[config.mk]
export PLATFORM = ihp-sg13g2
export DESIGN_NAME = rose_event_arbiter
export DESIGN_NICKNAME = d
export VERILOG_FILES = /design/src/rtl/rose_event_arbiter.sv
export SDC_FILE = /design/constraint.sdc
export NUM_CORES = 1
export LEC_CHECK = 0
export BUFFER_PORTS_ARGS = -buffer_cell sg13g2_buf_4
export CAP_MARGIN = 0
export CORE_UTILIZATION = 33
export CTS_BUF_LIST = sg13g2_buf_4
export CTS_CLUSTER_DIAMETER = 40
export DETAILED_ROUTE_END_ITERATION = 16
export PLACE_DENSITY_LB_ADDON = 0.15
export SLEW_MARGIN = 15
export SYNTH_ARGS = -nofsm -noshare
export SYNTH_HDL_FRONTEND = slang
export SYNTH_SLANG_ARGS = --single-unit
export TNS_END_PERCENT = 20
[constraint.sdc]
create_clock -name clk -period 1.55 [get_ports clk]
set_input_delay 0.2325 -clock clk [delete_from_list [all_inputs] [get_ports clk]]
set_output_delay 0.2325 -clock clk [all_outputs]
set_load 0.02 [all_outputs]
[src/rtl/rose_event_arbiter.sv]
`default_nettype none
// ============================================================================
//  Module   : rose_event_arbiter
//  Brief    : Rising-edge detector with timestamps on N monitor inputs. Each
//             channel holds at most one pending event. Pending events share a
//             single valid/ready event port, served in round-robin order.
//  Revision : 1.0  initial release
// ============================================================================
module rose_event_arbiter #(
  parameter int N   = 4,
  parameter int TSW = 16
) (
  input  logic                 clk,
  input  logic                 rst_n,
  input  logic [N-1:0]         sig_in,
  output logic                 evt_valid,
  input  logic                 evt_ready,
  output logic [$clog2(N)-1:0] evt_id,
  output logic [TSW-1:0]       evt_time,
  output logic [N-1:0]         pending,
  output logic [N-1:0]         overflow,
  input  logic                 clr_overflow
);

  localparam int IW = $clog2(N);

  localparam logic [0:0] S_IDLE    = 1'b0;
  localparam logic [0:0] S_PRESENT = 1'b1;

  logic [TSW-1:0] time_cnt_q;
  logic [N-1:0]   prev_q;
  logic [N-1:0]   pending_q,  pending_d;
  logic [N-1:0]   overflow_q, overflow_d;
  logic [TSW-1:0] stamp_q [N];
  logic [TSW-1:0] stamp_d [N];
  logic [0:0]     state_q, state_d;
  logic           evt_valid_q, evt_valid_d;
  logic [IW-1:0]  evt_id_q, evt_id_d;
  logic [TSW-1:0] evt_time_q, evt_time_d;
  logic [IW-1:0]  rr_ptr_q, rr_ptr_d;

  logic [N-1:0]   rise_w;
  logic [N-1:0]   consumed_w;
  logic           hs_w;
  logic           grant_found_w;
  logic [IW-1:0]  grant_id_w;

  assign rise_w = sig_in & ~prev_q;
  // evt_valid is only ever high in PRESENT, so this is the handshake
  assign hs_w   = evt_valid_q & evt_ready;

  generate
    for (genvar gi = 0; gi < N; gi++) begin : g_consumed
      assign consumed_w[gi] = hs_w && (evt_id_q == IW'(gi));
    end
  endgenerate

  // Per-channel pending/stamp/overflow update; consume takes precedence over a rise
  always_comb begin
    pending_d  = pending_q;
    overflow_d = clr_overflow ? '0 : overflow_q;
    stamp_d    = stamp_q;
    for (int i = 0; i < N; i++) begin
      if (consumed_w[i] && rise_w[i]) begin
        pending_d[i] = 1'b1;
        stamp_d[i]   = time_cnt_q;
      end else if (consumed_w[i]) begin
        pending_d[i] = 1'b0;
      end else if (rise_w[i] && pending_q[i]) begin
        overflow_d[i] = 1'b1;
      end else if (rise_w[i]) begin
        pending_d[i] = 1'b1;
        stamp_d[i]   = time_cnt_q;
      end
    end
  end

  // Round-robin search for the first pending channel starting at rr_ptr
  always_comb begin
    logic [IW:0] idx;
    grant_found_w = 1'b0;
    grant_id_w    = '0;
    idx           = '0;
    for (int k = 0; k < N; k++) begin
      idx = {1'b0, rr_ptr_q} + (IW+1)'(k);
      if (idx >= (IW+1)'(N)) begin
        idx = idx - (IW+1)'(N);
      end
      if (!grant_found_w && pending_q[idx[IW-1:0]]) begin
        grant_found_w = 1'b1;
        grant_id_w    = idx[IW-1:0];
      end
    end
  end

  // Presentation FSM: grant in IDLE, hold outputs in PRESENT until accepted
  always_comb begin
    state_d     = state_q;
    evt_valid_d = evt_valid_q;
    evt_id_d    = evt_id_q;
    evt_time_d  = evt_time_q;
    rr_ptr_d    = rr_ptr_q;
    case (state_q)
      S_IDLE: begin
        if (grant_found_w) begin
          evt_valid_d = 1'b1;
          evt_id_d    = grant_id_w;
          evt_time_d  = stamp_q[grant_id_w];
          state_d     = S_PRESENT;
        end
      end
      S_PRESENT: begin
        if (hs_w) begin
          evt_valid_d = 1'b0;
          rr_ptr_d    = (evt_id_q == IW'(N-1)) ? '0 : evt_id_q + IW'(1);
          state_d     = S_IDLE;
        end
      end
      default: begin
        state_d = S_IDLE;
      end
    endcase
  end

  // State registers
  always_ff @(posedge clk or negedge rst_n) begin
    if (!rst_n) begin
      time_cnt_q  <= '0;
      prev_q      <= '0;
      pending_q   <= '0;
      overflow_q  <= '0;
      for (int i = 0; i < N; i++) begin
        stamp_q[i] <= '0;
      end
      state_q     <= S_IDLE;
      evt_valid_q <= 1'b0;
      evt_id_q    <= '0;
      evt_time_q  <= '0;
      rr_ptr_q    <= '0;
    end else begin
      time_cnt_q  <= time_cnt_q + TSW'(1);
      prev_q      <= sig_in;
      pending_q   <= pending_d;
      overflow_q  <= overflow_d;
      stamp_q     <= stamp_d;
      state_q     <= state_d;
      evt_valid_q <= evt_valid_d;
      evt_id_q    <= evt_id_d;
      evt_time_q  <= evt_time_d;
      rr_ptr_q    <= rr_ptr_d;
    end
  end

  assign evt_valid = evt_valid_q;
  assign evt_id    = evt_id_q;
  assign evt_time  = evt_time_q;
  assign pending   = pending_q;
  assign overflow  = overflow_q;

endmodule
`default_nettype wire

==> flow_summary.toml, run 1 <==
[timing]
fin_crit_sh_pct = 90.15
finalSetupTns_ns = 0
final_hold_viol_count = 0
finalClockSkew_ns = 0.01079
rsz0062_at_grt = "false"
slew_headroom_pct = 86.38
fmax_ghz = 0.7156
drv_fanout = 1
setup_violations = 0
worst_slew_pin_slew_ns = 0.3414
post-route-min-period_ns = 1.397
drv_slew = 0

[critical_path]
worstPathRequired_ns = 1.78
crit_path_end_kind = "flip-flop"
cp_max_fo = 8
worstPathArrival_ns = 1.63
criticalPathCategory = "reg2reg"
cp-start-kind = "flip-flop"

[finish]
layout_commonest_cell = "dfrbpq_1"
area_growth_pct = 16.46
layout-drive-gt1-share_pct = 20.83
nets = 553
diodes = 0
layout_common_cells = "dfrbpq_1, buf_4, mux2_1"

[die]
start_util_pct = 34.09
dieArea_sq_um = 40900
die_x_um = 202.2
rows = 43
ios = 35
coreArea_sq_um = 27070
taps = 0
die_h_um = 202.2

[cts]
cts_resized = 0
path_clk_slew_ns = 0.04
clkSinkCount = 114
holdBufCountCts = 4
clk-insertion-delay-late_ns = 0.39
cts_tree = "built"
cts_setup_buffers = 0
root_buffer = "buf_4"
numCtsBuffers = 49
cts.htree.levels = 5
cts_buffer_depth = 3

[detailed_routing]
viasPerCell = 6.366
first_pass_iters = 4
top_layer = "Metal4"
drtIter0Drc = 197
drc = 0
num_vias = 3546
metal3_length_um = 8618
ant_nets = 0
metal4WireLength_um = 93
wl_um = 17940
wl_metal2_um = 9229
post_drt_wl_per_cell_um = 32.21

[synth]
avgSynthCellArea_sq_um = 22.34
ys_types = 33
netlist_area_sq_um = 9228
ys_ff_latch = 114
synth_cells = 413
yosysSeqAreaShare_pct = 60.52
ys_warn_count = 1
syn_nets = 421

[status]
violations = "max-fanout violations"
status = "finished, violations left"

[placement]
dp_hpwl_um = 12880
io_buffer_count = 34
place_congestion = 0.4725

[power_and_ir_drop]
p_total_w = 0.009371
power_leakage_nw = 1079
peakVddDrop_mv = 4.433
power_density_nw_per_um2 = 872.0

[grt]
antenna_found_initial = 0
grt_pass1_vias = 4002
grtUsageTotal_pct = 6.101
globalRouteOverflowTotal = 0
grt_max_degree = 17
grt_pass1_wl_um = 28530

[min_path]
min_path_type = "in2reg"

[flow_run]
max_cap_viol_count = 0
## state kept, by name (all words and copies together), names as in the netlist
signal and cells:
state_q 1, evt_id 2, prev_q 4, stamp_q 64, overflow 4, rr_ptr_q 2
evt_time 16, pending 4, time_cnt_q 16, evt_valid 1
## synth_stat cells (all sizes together)
| library cell | number | area [sq um] |
|---|---|---|
| or2 | 3 | 27.22 |
| nand2 | 17 | 123.4 |
| a22oi | 16 | 173.6 |
| inv | 21 | 114.3 |
| xnor2 | 12 | 174.2 |
| and4 | 2 | 30.84 |
| nand3 | 6 | 54.43 |
| a221oi | 17 | 246.8 |
| nor2b | 18 | 170.6 |
| nor3 | 1 | 16.33 |
| nor2 | 23 | 177.8 |
| a21oi | 20 | 252.2 |
| o21ai | 14 | 127.0 |
| nand3b | 1 | 12.70 |
| nand4 | 5 | 54.43 |
| nand2b | 14 | 127.0 |
| and2 | 1 | 9.072 |
| or3 | 1 | 12.70 |
| dfrbpq | 114 | 5585 |
| nor4 | 17 | 206.8 |
| buf | 24 | 353.8 |
| xor2 | 4 | 58.06 |
| mux2 | 61 | 1107 |
| a21o | 1 | 12.70 |
## kinds of logic after synthesis
kind of cell / Yosys count / synth area share [%]
multiplexers: 61 / 11.99
AO/OA/AOI/OAI: 68 / 8.803
flip-flops: 114 / 60.52
buffers and inverters: 45 / 5.073
XOR/XNOR: 16 / 2.517
AND/OR/NAND/NOR: 109 / 11.09
## power breakdown
| part | total [W] | switching (W) | internal, W |
|---|---|---|---|
| logic | 0.00219 | 0.00121 | 0.000978 |
| registers | 0.00514 | 0.000306 | 0.00484 |
| clock network | 0.00204 | 0.000859 | 0.00118 |
## through the flow
step                      instance area (sq um)  util (%)  setup WS, ns  std cells  hold WS, ns
after global placement                     9894     36.55        0.1895        490       0.2747
after detailed placement                   9894     36.55        0.1579        490       0.2788
after floorplan                            9228         -        0.3522        413       0.2625
after global routing                      10750     39.70      0.006037        557      0.03925
final                                     10750     39.70        0.1526        557      0.07413
after CTS                                 10750     39.70        0.1406        557      0.06373
## cell type report
cell class / instances / area (sq um)
multi-input combinational: 254 / 3175
clock buffer: 49 / 711.2
inverter: 21 / 114.3
timing repair buffer: 105 / 1085
clock inverter: 14 / 76.20
fill: 1658 / 16330
sequential: 114 / 5585
## metal layers
layer / vias to the layer above / track usage, %
Metal1: 1856 / -
Metal2: 1660 / 14.38
Metal3: 30 / 10.41
Metal4: 0 / 0
Metal5: - / 0
## critical path, cell delays in order, from the launching register on
cell,delay [ns]
dfrbpq_1,0.24
nor2b_2,0.12
nor2b_2,0.09
buf_1,0.15
nor2_2,0.20
buf_2,0.21
a22oi_1,0.09
a221oi_1,0.15
## final timing paths
check                                   startpoint                        to  slack, ns  cells past startpoint
max reg2reg                 pending[2]$_DFFE_PN0P_  evt_time[14]$_DFFE_PN0P_       0.15                      7
max                         pending[2]$_DFFE_PN0P_  evt_time[14]$_DFFE_PN0P_       0.15                      7
max in group asynchronous                    rst_n       prev_q[2]$_DFF_PN0_       0.91                      3
min                                   clr_overflow     overflow[2]$_DFF_PN0_       0.07                      3
min reg2reg                stamp_q[32]$_DFFE_PN0P_   stamp_q[32]$_DFFE_PN0P_       0.29                      2
min in group asynchronous                    rst_n   time_cnt_q[9]$_DFF_PN0_       0.22                      2
Note: power is estimated with default switching activity, not from simulation.
==> run 2, diff against run 1 <==
--- a/config.mk
+++ b/config.mk
@@ -12,6 +12,7 @@
 export CTS_CLUSTER_DIAMETER = 40
 export DETAILED_ROUTE_END_ITERATION = 16
 export PLACE_DENSITY_LB_ADDON = 0.15
+export REMOVE_ABC_BUFFERS = 1
 export SLEW_MARGIN = 15
 export SYNTH_ARGS = -nofsm -noshare
 export SYNTH_HDL_FRONTEND = slang
==> run 2 against run 1 <==
The flow still finishes with violations (max-fanout violations). Register-to-register slack is essentially flat. Setup slack lost 0.0011 ns. Via count shrank 0.25%. Global-route usage shrank 0.37 points. Critical path depth shrank 1. Die area is the same. Hold slack lost 0.0081 ns. Count of clock-buffer cells in the layout is the same. Power shrank 0.30%. Flip-flop and latch count is the same. Critical endpoint unchanged. Largest cell class unchanged. Highest routed layer unchanged.
==> flow_summary.toml, run 2 (synthesis gave the netlist of run 1 again) <==
[critical_path]
worst-path-buf-inv = 1
r2r_setup_slack_ns = 0.15
reg2reg_depth = 6
cp_slowest_cell = "or3_1"
cp-start-kind = "flip-flop"
criticalPathCategory = "reg2reg"
regToRegEndpoint = "evt_time[14]$_DFFE_PN0P_"
crit_cells = 6
rr_startpoint = "pending[2]$_DFFE_PN0P_"
worstPathRequired_ns = 1.78
worstPathArrival_ns = 1.63
path_delay_family = "simple AND/OR/NAND/NOR gates"
cp_max_fo = 8
slowest_delay_ns = 0.30
crit_chain = "nand2_1, a21oi_2, or3_1, buf_2, a21oi_1, a221oi_1"
crit_path_end_kind = "flip-flop"

[detailed_routing]
metal3_length_um = 8257
first_pass_iters = 4
viasPerCell = 6.408
wl_um = 16890
post_drt_wl_per_cell_um = 30.61
metal4WireLength_um = 410
num_vias = 3537
drc = 0
ant_nets = 0
drtIter0Drc = 158
wl_metal2_um = 8226

[min_path]
whs_endpoint = "overflow[3]$_DFF_PN0_"
hp-start = "clr_overflow"
hold_path_depth = 3
min_path_type = "in2reg"

[timing]
layout_setup_ws_ns = 0.1515
worst_slew_pin_slew_ns = 0.2652
hold_ws_ns = 0.06599
setup_violations = 0
rsz0062_at_grt = "false"
drv_slew = 0
post-route-min-period_ns = 1.398
fmax_ghz = 0.7151
fin_crit_sh_pct = 90.23
slew_headroom_pct = 89.42
final_hold_viol_count = 0
drv_fanout = 1
finalClockSkew_ns = 0.01045

[grt]
antenna_found_initial = 0
grtUsageTotal_pct = 5.728
grt_max_degree = 17
grt_pass1_wl_um = 26770
globalRouteOverflowTotal = 0
grt_pass1_vias = 3903

[finish]
largest_register = "stamp_q"
nets = 548
area_growth_pct = 16.28
instances_no_fill = 552
layout-drive-gt1-share_pct = 22.10
fin_area_sq_um = 10730
layout_commonest_cell = "dfrbpq_1"
largest_reg_flops = 64
layout_common_cells = "dfrbpq_1, buf_4, mux2_1"
diodes = 0

[die]
start_util_pct = 34.09
die_h_um = 202.2
dieArea_sq_um = 40900
rows = 43
taps = 0
coreArea_sq_um = 27070
ios = 35
die_x_um = 202.2

[cts]
cts.htree.levels = 5
clkSinkCount = 114
root_buffer = "buf_4"
cts_resized = 0
cts_tree = "built"
cts_setup_buffers = 0
clk-insertion-delay-late_ns = 0.39
cts_buffer_depth = 3
path_clk_slew_ns = 0.04
numCtsBuffers = 49

[power_and_ir_drop]
p_total_w = 0.009343
peakVddDrop_mv = 13.05
power_density_nw_per_um2 = 870.7
power_leakage_nw = 1084

[placement]
dp_slack_ns = 0.1761
place_congestion = 0.4623
dpl_cell_area_sq_um = 9878
dp_hpwl_um = 12160
io_buffer_count = 34
dp_cells = 485

[status]
status = "finished, violations left"
violations = "max-fanout violations"

[flow_run]
max_cap_viol_count = 0
-- run 2: changes by cell type in the layout (fill, tap and decap cells not counted), sizes merged --
cell  previous run  this run
buf            150       145
-- run 2: power breakdown --
part / switching [W] / internal [W] / total (W)
Sequential: 0.000279 / 0.00484 / 0.00512
Combinational: 0.00122 / 0.000999 / 0.00222
Clock: 0.000833 / 0.00118 / 0.00201
-- run 2: timing repair --
item / 4_1_cts / 5_1_grt
hold endpoints to repair: 4 / 0
setup endpoints to repair: 0 / 0
hold buffers: 4 / 0
-- run 2: per-stage QoR --
| step | TNS [ns] | util, % |
|---|---|---|
| 6_report | 0 | 39.64 |
| 5_1_grt | 0 | 39.64 |
| 4_1_cts | 0 | 39.64 |
| 3_5_place_dp | 0 | 36.49 |
| 3_3_place_gp | 0 | 36.49 |
| 2_1_floorplan | -2.981 | - |
-- run 2: final cells by class --
type                       instances  area [sq um]
fill                            1642         16340
multi-input combinational        254          3175
timing repair buffer             100          1069
inverter                          21         114.3
clock inverter                    14         76.20
sequential                       114          5585
clock buffer                      49         711.2
-- run 2: worst max path at each step --
stage / from / end / slack (ns)
6_report: pending[2]$_DFFE_PN0P_ / evt_time[14]$_DFFE_PN0P_ / 0.15
5_1_grt: pending[2]$_DFFE_PN0P_ / evt_time[0]$_DFFE_PN0P_ / 0.02
4_1_cts: pending[2]$_DFFE_PN0P_ / evt_time[0]$_DFFE_PN0P_ / 0.13
3_5_place_dp: evt_ready / stamp_q[35]$_DFFE_PN0P_ / 0.18
3_3_place_gp: evt_ready / stamp_q[33]$_DFFE_PN0P_ / 0.17
2_1_floorplan: pending[0]$_DFFE_PN0P_ / evt_time[0]$_DFFE_PN0P_ / -0.19
-- run 2: worst min-delay path: cells and delay by family --
kind | cells | cell delay (ns)
AND/OR/NAND/NOR | 1 | 0.07
AO/OA/AOI/OAI | 1 | 0.04
buffers and inverters | 1 | 0.07
-- run 2: per-layer routing --
layer	part of all wire, %	vias up	GRT usage [%]
Metal1	-	1833	-
Metal2	49	1635	13.00
Metal3	49	69	10.11
Metal4	2.4	0	0.06473
Metal5	0	-	0
==> run 3, diff against run 2 <==
--- a/config.mk
+++ b/config.mk
@@ -5,8 +5,10 @@
 export SDC_FILE = /design/constraint.sdc
 export NUM_CORES = 1
 export LEC_CHECK = 0
+export ABC_CLOCK_PERIOD_IN_PS = 1550
 export BUFFER_PORTS_ARGS = -buffer_cell sg13g2_buf_4
 export CAP_MARGIN = 0
+export CORE_ASPECT_RATIO = 0.75
 export CORE_UTILIZATION = 33
 export CTS_BUF_LIST = sg13g2_buf_4
 export CTS_CLUSTER_DIAMETER = 40
==> run 3 against run 2 <==
The run still ends with max-fanout violations unresolved. Global-route usage grew 0.36 points. Flip-flop and latch count is the same. Clock power is essentially flat. Fmax grew 1.8%. Die area grew 0.30%. Critical path type unchanged.
==> flow_summary.toml, run 3 (synthesis gave the netlist of run 1 again) <==
[status]
status = "finished, violations left"
violations = "max-fanout violations"

[placement]
place_congestion = 0.4524
dp_hpwl_um = 12700
dp_cells = 485
io_buffer_count = 34
dpl_cell_area_sq_um = 9858

[die]
die_x_um = 228.1
coreArea_sq_um = 26920
rows = 37
start_util_pct = 34.28
ios = 35
dieArea_sq_um = 41020
taps = 0
die_h_um = 179.8

[critical_path]
cp-start-kind = "flip-flop"
crit_top_cell = "nor2b_2"
cp_slowest_cell = "dfrbpq_1"
slowest_delay_ns = 0.26
worstPathRequired_ns = 1.77
crit_path_end_kind = "flip-flop"
cp_max_fo = 8
criticalPathCategory = "reg2reg"
worstPathArrival_ns = 1.60
crit_chain = "nor2b_2, nor2b_2, or3_1, buf_2, buf_1, a21oi_1, a221oi_1"
worst-path-buf-inv = 2
path_delay_family = "simple AND/OR/NAND/NOR gates"

[detailed_routing]
ant_nets = 0
post_drt_wl_per_cell_um = 32.15
drc = 0
num_vias = 3547
first_pass_iters = 4
drtIter0Drc = 139
wl_um = 17750
viasPerCell = 6.426

[finish]
diodes = 0
largest_register = "stamp_q"
largest_reg_flops = 64
area_growth_pct = 16.06
nets = 548
regArea_sq_um = 5585
fin_area_sq_um = 10710
fill_cells = 1634
layout_common_cells = "dfrbpq_1, buf_4, mux2_1"
layout_commonest_cell = "dfrbpq_1"
layout-drive-gt1-share_pct = 21.01
instances_no_fill = 552
multi_input_comb_area_sq_um = 3175

[grt]
grt_pass1_wl_um = 28030
globalRouteOverflowTotal = 0
grt_max_degree = 17
grtUsageTotal_pct = 6.091
antenna_found_initial = 0
grt_pass1_vias = 3943

[power_and_ir_drop]
power_leakage_nw = 1073
power_density_nw_per_um2 = 878.3
peakVddDrop_mv = 11.63

[timing]
fmax_ghz = 0.7281
final_hold_viol_count = 0
hold_ws_ns = 0.08321
rsz0062_at_grt = "false"
worst_slew_pin_slew_ns = 0.2708
drv_slew = 0
finalClockSkew_ns = 0.01402
fin_crit_sh_pct = 88.61
drv_fanout = 1
slew_headroom_pct = 89.20
post-route-min-period_ns = 1.373
setup_violations = 0

[cts]
path_clk_slew_ns = 0.04
root_buffer = "buf_4"
cts_setup_buffers = 0
cts_tree = "built"
clk-insertion-delay-late_ns = 0.38
numCtsBuffers = 49
cts.htree.levels = 5
clkSinkCount = 114
cts_resized = 0
cts_buffer_depth = 3

[flow_run]
max_cap_viol_count = 0

[min_path]
min_path_type = "in2reg"
## run 3: cell count changes in the layout (fill, tap and decap cells not counted)
cell   change
buf_1      +6
buf_8      -1
buf_4      +1
buf_2      -6
## run 3: power by group
group | switching [W] | internal, W | total (W)
clock | 0.000858 | 0.00118 | 0.00204
combinational | 0.00121 | 0.00102 | 0.00223
sequential | 0.000309 | 0.00484 | 0.00515
total | 0.00237 | 0.00703 | 0.00941
## run 3: tightest hold or removal path, delay by kind of cell
family | cells | cell delay, ns
buffers and inverters | 1 | 0.08
AOI/OAI and AO/OA | 1 | 0.04
and+or+nand+nor | 1 | 0.07
## run 3: metrics by stage
stage	setup TNS [ns]	power [W]	util [%]	setup slack (ns)
final	0	0.009407	39.79	0.1766
after global routing	0	0.009883	39.79	0.07081
after CTS	0	0.009467	39.79	0.1809
after detailed placement	0	0.007432	36.62	0.1777
after global placement	0	0.007420	36.62	0.1709
after floorplan	-2.981	0.006315	-	-0.1934
## run 3: timing repair
item | 4_1_cts | 5_1_grt
endpoints found under the setup margin | 0 | 0
hold buffers | 4 | 0
endpoints found under the hold margin | 4 | 0
## run 3: layout make-up
cell class / instances / share of cell area [%]
clock buffers: 49 / 6.641
inverters: 21 / 1.067
flip-flops and latches: 114 / 52.14
multi-input cells: 254 / 29.65
clock inverters: 14 / 0.7115
repair buffers: 100 / 9.792
## run 3: metal layers
metal / GRT usage [%] / wire [um] / vias to the layer above / part of all wire (%)
Metal1: - / - / 1827 / -
Metal2: 12.96 / 8146 / 1666 / 46
Metal3: 11.48 / 9261 / 52 / 52
Metal4: 0 / 323 / 2 / 1.8
Metal5: 0 / 17 / - / 0.096
## run 3: worst paths after layout
kind | startpoint | end | slack [ns] | cells after the start
max reg2reg | pending[2]$_DFFE_PN0P_ | evt_time[13]$_DFFE_PN0P_ | 0.18 | 7
max in group asynchronous | rst_n | stamp_q[27]$_DFFE_PN0P_ | 0.92 | 3
min in group asynchronous | rst_n | time_cnt_q[7]$_DFF_PN0_ | 0.09 | 1
min reg2reg | stamp_q[32]$_DFFE_PN0P_ | stamp_q[32]$_DFFE_PN0P_ | 0.29 | 2
max | pending[2]$_DFFE_PN0P_ | evt_time[13]$_DFFE_PN0P_ | 0.18 | 7
min | clr_overflow | overflow[2]$_DFF_PN0_ | 0.08 | 3
